===== src/rtl/axi_mem_arbiter.sv =====
// axi_mem_arbiter: arbitrates IFU reads and LSU reads/writes onto one AXI-lite
// master port, one transaction outstanding at a time.
module axi_mem_arbiter #(
  parameter int unsigned ADDR_W = 64,
  parameter int unsigned DATA_W = 64,
  parameter bit          RR_EN  = 1'b1
) (
  input  logic                  clk,
  input  logic                  reset,
  input  logic                  ifu_req_valid,
  output logic                  ifu_req_ready,
  input  logic [ADDR_W-1:0]     ifu_addr,
  output logic                  ifu_resp_valid,
  output logic [DATA_W-1:0]     ifu_rdata,
  input  logic                  lsu_req_valid,
  output logic                  lsu_req_ready,
  input  logic                  lsu_wen,
  input  logic [ADDR_W-1:0]     lsu_addr,
  input  logic [DATA_W-1:0]     lsu_wdata,
  input  logic [DATA_W/8-1:0]   lsu_wstrb,
  output logic                  lsu_resp_valid,
  output logic [DATA_W-1:0]     lsu_rdata,
  output logic                  lsu_resp_err,
  output logic                  ar_valid,
  input  logic                  ar_ready,
  output logic [ADDR_W-1:0]     araddr,
  input  logic                  r_valid,
  output logic                  r_ready,
  input  logic [DATA_W-1:0]     rdata,
  output logic                  aw_valid,
  input  logic                  aw_ready,
  output logic [ADDR_W-1:0]     awaddr,
  output logic                  w_valid,
  input  logic                  w_ready,
  output logic [DATA_W-1:0]     wdata,
  output logic [DATA_W/8-1:0]   wstrb,
  input  logic                  bvalid,
  output logic                  bready,
  input  logic [1:0]            bresp
);

  localparam int unsigned STRB_W = DATA_W / 8;

  typedef enum logic [2:0] {
    S_IDLE = 3'd0,
    S_AR   = 3'd1,
    S_R    = 3'd2,
    S_AW   = 3'd3,
    S_B    = 3'd4
  } state_t;

  state_t              state, state_nxt;
  logic                grant;       // 0 = IFU, 1 = LSU
  logic                last_grant;
  logic [ADDR_W-1:0]   addr_q;
  logic [DATA_W-1:0]   wdata_q;
  logic [STRB_W-1:0]   wstrb_q;
  logic                wen_q;
  logic                lsu_wins;
  logic                accept_ifu;
  logic                accept_lsu;

  // Winner selection: a tie goes to whoever was not granted last (or always LSU)
  always_comb begin
    lsu_wins   = lsu_req_valid & (~ifu_req_valid | ~last_grant | ~RR_EN);
    accept_lsu = (state == S_IDLE) & ~reset & lsu_wins;
    accept_ifu = (state == S_IDLE) & ~reset & ifu_req_valid & ~lsu_wins;
  end

  // State register
  always_ff @(posedge clk) begin
    if (reset) state <= S_IDLE;
    else       state <= state_nxt;
  end

  // Request latch and arbitration history
  always_ff @(posedge clk) begin
    if (reset) begin
      grant      <= 1'b0;
      last_grant <= 1'b1;
      addr_q     <= '0;
      wdata_q    <= '0;
      wstrb_q    <= '0;
      wen_q      <= 1'b0;
    end else if (accept_lsu) begin
      grant      <= 1'b1;
      last_grant <= 1'b1;
      addr_q     <= lsu_addr;
      wdata_q    <= lsu_wdata;
      wstrb_q    <= lsu_wstrb;
      wen_q      <= lsu_wen;
    end else if (accept_ifu) begin
      grant      <= 1'b0;
      last_grant <= 1'b0;
      addr_q     <= ifu_addr;
      wdata_q    <= '0;
      wstrb_q    <= '0;
      wen_q      <= 1'b0;
    end
  end

  // Next state and all handshake/response outputs; everything is forced low in reset
  always_comb begin
    state_nxt      = state;
    ifu_req_ready  = 1'b0;
    lsu_req_ready  = 1'b0;
    ifu_resp_valid = 1'b0;
    ifu_rdata      = '0;
    lsu_resp_valid = 1'b0;
    lsu_rdata      = '0;
    lsu_resp_err   = 1'b0;
    ar_valid       = 1'b0;
    araddr         = '0;
    r_ready        = 1'b0;
    aw_valid       = 1'b0;
    awaddr         = '0;
    w_valid        = 1'b0;
    wdata          = '0;
    wstrb          = '0;
    bready         = 1'b0;

    case (state)
      S_IDLE: begin
        ifu_req_ready = accept_ifu;
        lsu_req_ready = accept_lsu;
        if (accept_lsu)      state_nxt = lsu_wen ? S_AW : S_AR;
        else if (accept_ifu) state_nxt = S_AR;
      end
      S_AR: begin
        ar_valid = ~reset;
        araddr   = reset ? '0 : addr_q;
        if (ar_ready) state_nxt = S_R;
      end
      S_R: begin
        r_ready = ~reset;
        if (r_valid) begin
          state_nxt = S_IDLE;
          if (!reset) begin
            if (grant & ~wen_q) begin
              lsu_resp_valid = 1'b1;
              lsu_rdata      = rdata;
            end else begin
              ifu_resp_valid = 1'b1;
              ifu_rdata      = rdata;
            end
          end
        end
      end
      S_AW: begin
        // Address and data are offered together and retire together
        aw_valid = ~reset;
        w_valid  = ~reset;
        awaddr   = reset ? '0 : addr_q;
        wdata    = reset ? '0 : wdata_q;
        wstrb    = reset ? '0 : wstrb_q;
        if (aw_ready & w_ready) state_nxt = S_B;
      end
      S_B: begin
        bready = ~reset;
        if (bvalid) begin
          state_nxt = S_IDLE;
          if (!reset) begin
            lsu_resp_valid = 1'b1;
            lsu_resp_err   = (bresp != 2'b00);
          end
        end
      end
      default: state_nxt = S_IDLE;
    endcase
  end

endmodule


===== config.mk =====
export PLATFORM = ihp-sg13g2
export DESIGN_NAME = axi_mem_arbiter
export DESIGN_NICKNAME = d
export VERILOG_FILES = /design/src/rtl/axi_mem_arbiter.sv
export SDC_FILE = /design/constraint.sdc
export NUM_CORES = 1
export LEC_CHECK = 0
export BUFFER_PORTS_ARGS = -buffer_cell sg13g2_buf_4
export CAP_MARGIN = 40
export CELL_PAD_IN_SITES_DETAIL_PLACEMENT = 1
export CELL_PAD_IN_SITES_GLOBAL_PLACEMENT = 2
export CORE_MARGIN = 18
export CORE_UTILIZATION = 27
export CTS_BUF_LIST = sg13g2_buf_2 sg13g2_buf_4 sg13g2_buf_8
export DETAILED_ROUTE_END_ITERATION = 8
export HOLD_SLACK_MARGIN = 0.06
export PLACE_DENSITY_LB_ADDON = 0.1
export SLEW_MARGIN = 20
export SYNTH_ARGS = -nofsm -noshare
export SYNTH_HDL_FRONTEND = slang
export SYNTH_SLANG_ARGS = --single-unit

===== constraint.sdc =====
create_clock -name clk -period 2.1 [get_ports clk]
set_input_delay 0.21 -clock clk [delete_from_list [all_inputs] [get_ports clk]]
set_output_delay 0.21 -clock clk [all_outputs]
set_load 0.005 [all_outputs]

==> results of run 1 <==
registers in the layout (all words and copies together) (netlist names):
signal	cells
addr_q	64
wdata_q	64
wstrb_q	8
state	3
grant	1
last_grant	1
wen_q	1
area by class of cell:
type	instances	area share (%)
sequential	142	26.63
clock inverter	14	0.2917
inverter	4	0.09029
multi-input combinational	709	25.56
clock buffer	49	4.424
timing repair buffer	780	39.06
tie	142	3.945
synthesized netlist by cell type, types with 2 or more instances:
| cell | count |
|---|---|
| and2_1 | 331 |
| nor2_1 | 145 |
| dfrbpq_1 | 142 |
| a22oi_1 | 73 |
| nor3_1 | 67 |
| a221oi_1 | 65 |
| buf_1 | 41 |
| buf_2 | 36 |
| buf_4 | 14 |
| buf_8 | 13 |
| nand2b_1 | 6 |
| nand2_1 | 5 |
| nand3_1 | 5 |
| inv_1 | 3 |
| a21oi_1 | 2 |
| nand3b_1 | 2 |
| nor2b_1 | 2 |
| o21ai_1 | 2 |
critical path: stages, from the launching register on:
cell and delay [ns]:
dfrbpq_1 0.23, nand2b_1 0.10, nor3_1 0.28, buf_1 0.23, buf_2 0.16, buf_1 0.15, and2_1 0.13, buf_4 0.09
path summary, 6_finish.rpt:
kind | startpoint | end | slack (ns) | depth (start not counted)
hold reg to reg | wstrb_q[5] | wstrb_q[5] | 0.30 | 2
setup / recovery | state[0] | araddr[6] | 0.23 | 7
setup reg to reg | state[2] | addr_q[56] | 0.54 | 7
hold / removal | reset | addr_q[0] | 0.08 | 2
what timing repair did:
action / CTS / global route
endpoints found under the hold margin: 1 / 6
setup buffers: 0 / 0
hold buffers: 1 / 6
gates resized for setup: 0 / 0
kinds of logic after synthesis:
kind of cell / share of synthesized area [%]
compound gates: 11.97
buf+inv: 7.824
flops: 47.02
other cells: 0.04905
simple gates: 33.14
per-stage QoR:
step	total power [mW]	hold WS (ns)	area (um2)	setup slack, ns	cells
after floorplan	4.450	0.2786	15820	0.9686	1101
after global placement	4.984	0.2898	24780	0.4191	1770
after detailed placement	5.003	0.2950	24780	0.4164	1770
after CTS	7.715	0.06090	26030	0.1667	1834
after global routing	7.977	0.06046	26120	0.01974	1840
final	7.672	0.08050	26120	0.2250	1840
power breakdown:
| part | internal, mW | switching, mW |
|---|---|---|
| clock network | 1.73 | 0.966 |
| logic | 0.484 | 0.453 |
| registers | 3.93 | 0.114 |
per-layer routing:
| layer | vias up | global-route usage [%] | share of wire, % |
|---|---|---|---|
| Metal3 | 101 | 18.89 | 46 |
| Metal5 | - | 0 | 0 |
| Metal1 | 4985 | - | - |
| Metal2 | 4676 | 28.12 | 53 |
| Metal4 | 0 | 0.08247 | 1.4 |
==> reports/metrics.cfg, run 1 <==
[finish]
drive_gt1_share_pct=36.74
final_cell_mix=615 x buf_4, 331 x and2_1, 149 x buf_1
num_antenna_cells=0
nNetsFinal=2104
seqCellArea_um2=6956
final_util_pct=48.47
area_delta_synth_final_pct=76.53
fill_cells=3774
layout_commonest_cell=buf_4
multi_input_area_um2=6677

[global_routing]
grt_max_degree=17
grt_use_total_pct=11.54
grt_overflow=0
antenna_found_initial=0
grt_pass1_wl_um=92640
grt_pass1_vias=10740

[worst_setup_path]
crit_path_end_kind=primary output
worstPathArrival_ns=1.66
worstSetupPathType=flop to primary output
start_kind=flop
required_ns=1.89
cp_max_fo=8

[worst_hold_path]
hp-class=input port to flop

[flow_run]
cap_violations=0

[timing]
rsz0062_at_grt=no
hold_viol_final=0
tightest_slew_ns=0.3220
max_freq_ghz=0.5333
maxSlewViolCount=0
finalSetupViolCount=0
max_slew_margin_pct=87.16
drv_fanout=1
fin_crit_sh_pct=89.29
min_period_ns=1.875
skew_ns=0.01119
fin_tns_setup_ns=0

[floorplan]
core_um2=53900
taps=0
die_w_um=270.1
dieArea_um2=72960
ioPinCount=614
std_cell_rows=61
initial_core_util_pct=27.45
die_y_um=270.1

[logic_synthesis]
synth_cell_types=24
yosysTopAreaCellShare_pct=47.02
synthFlopType=dfrbpq_1
synth_area_um2=14800
yosysTopAreaCell=dfrbpq_1
synth-seq-area-share_pct=47.02
syn_area_per_cell_um2=15.41
synth-seq-cells=142
ys_top_cells_by_area=dfrbpq_1 47%, and2_1 20%, nor2_1 7.1%, a221oi_1 6.4%, a22oi_1 5.4%
yosys_warnings=1
postSynthCellCount=960

[clock_tree]
htreeDepth=5
cts_tree=done
clkSlewWorstSetupHoldPaths_ns=0.03
cts_made_buffers=49
clock-sinks=142
cts.path.max_buffers=3
insertion_delay_ns=0.31
root_buffer=buf_8

[detailed_routing]
vias_per_cell=5.305
wl_metal4_um=938
dr.pass1.iters=4
routed_wl_um=65820
wl_metal3_um=30020
vias=9762
ant_nets=0
drtIter0Drc=448
wl_metal2_um=34860
remaining_drc_errors=0
avgRoutedWirePerCell_um=35.77

[run_status]
status=finished, violations left
violations=fanout limit

[pwr]
p_leak_nw=1802
irDropWorstVdd_mv=5.060
powerDensity_nw_per_um2=293.7

[placed_design]
io_buffers=613
dp_hpwl_um=57580
gp_congestion=0.5764

Power figures use the tool's default switching activity.
==> inputs of run 2 (changes only) <==
==> constraint.sdc (replaced) <==
create_clock -name clk -period 2.35 [get_ports clk]
set_input_delay 0.235 -clock clk [delete_from_list [all_inputs] [get_ports clk]]
set_output_delay 0.235 -clock clk [all_outputs]
set_load 0.005 [all_outputs]
==> run 2 against run 1 <==
Net effect: the run still ends with fanout limit unresolved; routed wire length is 1.8% lower; via count is 2.5% lower; first-iteration DRC count is 1.3% higher; die area stayed put.
==> reports/metrics.cfg, run 2 (synthesized netlist as in run 1, its figures left out) <==
[finish]
layout_commonest_cell=buf_4
nNetsFinal=2094
multi_input_area_um2=6677
top_regs=addr_q: 64 flops, wdata_q: 64 flops, wstrb_q: 8 flops
drive_gt1_share_pct=37.10
final_cell_mix=614 x buf_4, 331 x and2_1, 145 x nor2_1
area_delta_synth_final_pct=75.61
design_area_um2=25990
num_antenna_cells=0
final_util_pct=48.21
seqCellArea_um2=6956
final_cells=1830
fill_cells=3775

[placed_design]
gp_congestion=0.5908
place_area_um2=24760
dp_hpwl_um=56750
preCtsSetupSlack_ns=0.6704
io_buffers=613
place_inst=1767

[floorplan]
std_cell_rows=61
core_um2=53900
die_w_um=270.1
initial_core_util_pct=27.45
dieArea_um2=72960
ioPinCount=614
taps=0
die_y_um=270.1

[worst_setup_path]
worstPathArrival_ns=1.75
start_kind=flop
crit_path_end_kind=primary output
reg2reg_slack_ns=0.74
required_ns=2.12
timing.rr.end=addr_q[31]
worst_r2r_path_depth=8
reg2reg_from=state[2]
worstSetupPathType=flop to primary output
cp_max_fo=8

[timing]
max_slew_margin_pct=80.93
fin_hold_ws_ns=0.1259
tightest_slew_ns=0.4782
drv_fanout=1
max_freq_ghz=0.5030
maxSlewViolCount=0
skew_ns=0.006600
min_period_ns=1.988
fin_ws_ns=0.3619
hold_viol_final=0
rsz0062_at_grt=no
fin_tns_setup_ns=0
finalSetupViolCount=0
fin_crit_sh_pct=84.60

[run_status]
status=finished, violations left
violations=fanout limit

[detailed_routing]
ant_nets=0
remaining_drc_errors=0
drtIter0Drc=454
dr.pass1.iters=4
vias=9521
avgRoutedWirePerCell_um=35.33
routed_wl_um=64660
vias_per_cell=5.203

[global_routing]
grt_pass1_wl_um=90660
grt_max_degree=17
grt_overflow=0
grt_pass1_vias=10570
antenna_found_initial=0
grt_use_total_pct=11.35

[clock_tree]
root_buffer=buf_8
cts_setup_buffers=0
insertion_delay_ns=0.30
htreeDepth=5
clkSlewWorstSetupHoldPaths_ns=0.03
cts_tree=done
cts.path.max_buffers=3
cts_made_buffers=49
clock-sinks=142
hold_buffers=0
cts_resized=0

[pwr]
irDropWorstVdd_mv=4.529
p_leak_nw=1810
total_power_mw=6.808
powerDensity_nw_per_um2=262.0

[flow_run]
cap_violations=0

[worst_hold_path]
hp-class=input port to flop
whs_endpoint=wdata_q[17]
holdPathStages=3
hp-start=lsu_wdata[17]

## run 2: changes by cell type in the layout (fill, tap and decap cells not counted)
| cell | previous run | this run |
|---|---|---|
| buf_2 | 9 | 13 |
| buf_4 | 615 | 614 |
| buf_1 | 149 | 143 |
| dlygate4sd3_1 | 7 | 0 |
## run 2: how the worst max path moves through the flow
stage	endpoint	start
6_report	ifu_rdata[62]	state[2]
4_1_cts	ifu_rdata[62]	state[2]
2_1_floorplan	ifu_rdata[10]	state[2]
3_3_place_gp	awaddr[27]	reset
5_1_grt	ifu_rdata[62]	state[2]
3_5_place_dp	awaddr[24]	reset
## run 2: worst max-delay path: stages, from the launching register on
cell and delay (ns):
dfrbpq_1 0.23, nand2b_1 0.15, nor3_1 0.14, and2_1 0.21, buf_1 0.19, buf_1 0.13, buf_1 0.17, and2_1 0.14
buf_4 0.09
## run 2: area by class of cell
class / instances / share of cell area [%]
inverter: 4 / 0.09076
tie: 142 / 3.966
sequential: 142 / 26.77
multi-input combinational: 709 / 25.69
timing repair buffer: 770 / 38.74
clock inverter: 14 / 0.2932
clock buffer: 49 / 4.447
## run 2: layer usage
layer | share of wire [%] | wire length (um) | track usage (%) | vias up
Metal1 | - | - | - | 4962
Metal2 | 53 | 34200 | 27.19 | 4517
Metal3 | 46 | 29900 | 18.95 | 42
Metal4 | 0.88 | 569 | 0.07658 | 0
Metal5 | 0 | 0 | 0 | -
## run 2: power by group
part	switching, mW	internal (mW)
combinational	0.410	0.430
sequential	0.0938	3.51
clock	0.820	1.54
total	1.32	5.48
==> inputs of run 3 (changes only) <==
--- a/config.mk
+++ b/config.mk
@@ -5,12 +5,13 @@
 export SDC_FILE = /design/constraint.sdc
 export NUM_CORES = 1
 export LEC_CHECK = 0
+export ABC_AREA = 1
 export BUFFER_PORTS_ARGS = -buffer_cell sg13g2_buf_4
 export CAP_MARGIN = 40
 export CELL_PAD_IN_SITES_DETAIL_PLACEMENT = 1
 export CELL_PAD_IN_SITES_GLOBAL_PLACEMENT = 2
 export CORE_MARGIN = 18
-export CORE_UTILIZATION = 27
+export CORE_UTILIZATION = 26
 export CTS_BUF_LIST = sg13g2_buf_2 sg13g2_buf_4 sg13g2_buf_8
 export DETAILED_ROUTE_END_ITERATION = 8
 export HOLD_SLACK_MARGIN = 0.06
==> constraint.sdc (replaced) <==
create_clock -name clk -period 2 [get_ports clk]
set_input_delay 0.2 -clock clk [delete_from_list [all_inputs] [get_ports clk]]
set_output_delay 0.2 -clock clk [all_outputs]
set_load 0.005 [all_outputs]
==> run 3 against run 2 <==
Net effect: the run still ends with fanout limit unresolved; via count is 10% higher; clock skew is 0.0016 ns lower; worst hold slack worse by 0.037 ns; final cell count increased by 17%; non-clock buffer count increased by 21; largest cell class unchanged; first-iteration DRC count shrank 3.7%.
==> reports/metrics.cfg, run 3 <==
[run_status]
status=finished, violations left
violations=fanout limit

[finish]
area_delta_synth_final_pct=68.85
top_regs=addr_q: 64 flops, wdata_q: 64 flops, wstrb_q: 8 flops
drive_gt1_share_pct=34.85
final_cell_mix=616 x buf_4, 344 x nor2_1, 149 x inv_1
nNetsFinal=2396
layout_commonest_cell=buf_4
num_antenna_cells=0

[worst_setup_path]
crit_chain=inv_1 -> nor2_2 -> nand2_1 -> nor2_1 -> inv_1 -> buf_4 -> buf_1 -> buf_1 -> nor2b_1 -> buf_4
worstPathArrival_ns=1.60
timing.rr.end=wdata_q[22]
worst_path_max_delay_cell=dfrbpq_1
worst_r2r_path_depth=8
cp_max_fo=8
worstSetupPathType=flop to primary output
required_ns=1.80
reg2reg_from=state[2]
start_kind=flop
crit_path_end_kind=primary output
reg2reg_slack_ns=0.40
max_stage_delay_ns=0.20

[global_routing]
grt_use_total_pct=10.61
grt_pass1_wl_um=97600
grt_max_degree=17
grt_pass1_vias=11580
use_metal4_pct=0
use_metal3_pct=18.39
antenna_found_initial=0
grt_overflow=0
grt_busiest_layer=Metal2
grt_util_metal2_pct=24.64

[timing]
fin_crit_sh_pct=90.19
finalSetupViolCount=0
drv_fanout=1
maxSlewViolCount=0
fin_ws_ns=0.1963
tightest_slew_ns=0.3505
max_freq_ghz=0.5544
fin_tns_setup_ns=0
hold_viol_final=0
min_period_ns=1.804
rsz0062_at_grt=no
max_slew_margin_pct=86.02
skew_ns=0.004998

[floorplan]
initial_core_util_pct=26.31
dieArea_um2=82940
ioPinCount=614
die_y_um=288
core_um2=62750
taps=0
die_w_um=288
std_cell_rows=66

[clock_tree]
clock-sinks=142
cts_made_buffers=49
insertion_delay_ns=0.31
clkSlewWorstSetupHoldPaths_ns=0.03
cts_tree=done
root_buffer=buf_8
cts.path.max_buffers=3
htreeDepth=5

[worst_hold_path]
whs_endpoint=wdata_q[57]
hp-start=lsu_wdata[57]
holdPathStages=3
hp-class=input port to flop

[pwr]
swShare_pct=22.43
switching_power_mw=2.007
seqPwrFrac_pct=49.1
p_int_mw=6.937
pwr-share-clk_pct=31.1
irDropWorstVdd_mv=27.17
p_leak_nw=2205
powerDensity_nw_per_um2=320.9
pwr-share-comb_pct=19.8

[placed_design]
dp_hpwl_um=59250
gp_congestion=0.6563
preCtsSetupSlack_ns=0.3780
io_buffers=613

[logic_synthesis]
synth-xor-area-share_pct=0
yosys_warnings=1
synth_cell_types=23
synth-seq-area-share_pct=42.14
yosysTopAreaCell=dfrbpq_1
synth-compound-area-share_pct=8.798
synth_comb_area_leader=simple AND/OR/NAND/NOR gates
yosys.cell_count.top_type=nor2_1
ys_top_cells_by_area=dfrbpq_1 42%, nor2_1 15%, a22oi_1 4.9%, nand2b_1 4.8%, inv_1 4.5%
synthFlopType=dfrbpq_1
yosysTopAreaCellShare_pct=42.14
synth-seq-cells=142
synth_area_um2=16510
synth_common_cells=345 x nor2_1, 142 x dfrbpq_1, 135 x inv_1, 88 x nand2b_1, 84 x nand2_1
synth.area.mux_share_pct=0
syn_area_per_cell_um2=13.36
postSynthCellCount=1236
synth-simple-area-share_pct=35.69

[detailed_routing]
vias=10500
routed_wl_um=67980
ant_nets=0
dr.pass1.iters=4
remaining_drc_errors=0
vias_per_cell=4.926
drtIter0Drc=437
avgRoutedWirePerCell_um=31.89

[flow_run]
cap_violations=0

[run 3: power by group through the flow]
stage | clock [mW] | combinational [mW] | sequential [mW]
2_1_floorplan | 0 | 1.08 | 4.38
3_3_place_gp | 0 | 1.73 | 4.42
3_5_place_dp | 0 | 1.75 | 4.43
4_1_cts | 2.85 | 1.78 | 4.39
5_1_grt | 2.99 | 1.98 | 4.42
6_report | 2.78 | 1.77 | 4.39
[run 3: per-layer routing]
layer / part of all wire [%] / vias to the layer above / wire length [um]
Metal1: - / 5567 / -
Metal5: 0.012 / - / 8
Metal3: 49 / 108 / 33050
Metal2: 50 / 4823 / 34080
Metal4: 1.2 / 4 / 847
[run 3: final cells by class]
| type | count | area [um2] |
|---|---|---|
| clock inverter | 14 | 76.20 |
| fill | 4618 | 34870 |
| sequential | 142 | 6956 |
| clock buffer | 49 | 1156 |
| tie | 142 | 1031 |
| inverter | 140 | 789.3 |
| timing repair buffer | 791 | 10520 |
| multi-input combinational | 854 | 7350 |
[run 3: through the flow]
stage | area [um2] | std cells | hold WS, ns | power, mW | util [%]
5_1_grt | 27880 | 2132 | 0.06020 | 9.386 | 44.43
2_1_floorplan | 17530 | 1377 | 0.2828 | 5.460 | -
4_1_cts | 27730 | 2123 | 0.06008 | 9.023 | 44.19
3_3_place_gp | 26220 | 2043 | 0.2927 | 6.150 | 41.79
3_5_place_dp | 26220 | 2043 | 0.2968 | 6.175 | 41.79
6_report | 27880 | 2132 | 0.08860 | 8.947 | 44.43
[run 3: critical path: cells and delay by family (launching register included)]
family	cells	cell delay (ns)
buf+inv	6	0.66
flops	1	0.20
simple gates	4	0.43
[run 3: what timing repair did]
| action | 4_1_cts | 5_1_grt |
|---|---|---|
| hold buffers | 17 | 7 |
| endpoints found under the setup margin | 0 | 95 |
| setup buffers | 0 | 2 |
| endpoints found under the hold margin | 17 | 7 |
| resized for setup | 0 | 6 |
[run 3: worst max-delay path by stage]
stage          cells after the start      from  slack (ns)          to
2_1_floorplan                     11     reset        0.91  addr_q[25]
3_3_place_gp                       9  state[0]        0.40  araddr[15]
3_5_place_dp                       9  state[0]        0.38  araddr[22]
4_1_cts                            9  state[0]        0.03  araddr[22]
5_1_grt                           10  state[0]       0.007   wdata[27]
6_report                          10  state[0]        0.20   wdata[15]
[run 3: cell families after synthesis]
group / Yosys count
flip-flops: 142
AND/OR/NAND/NOR: 709
buffers and inverters: 239
other: 1
AO/OA/AOI/OAI: 145
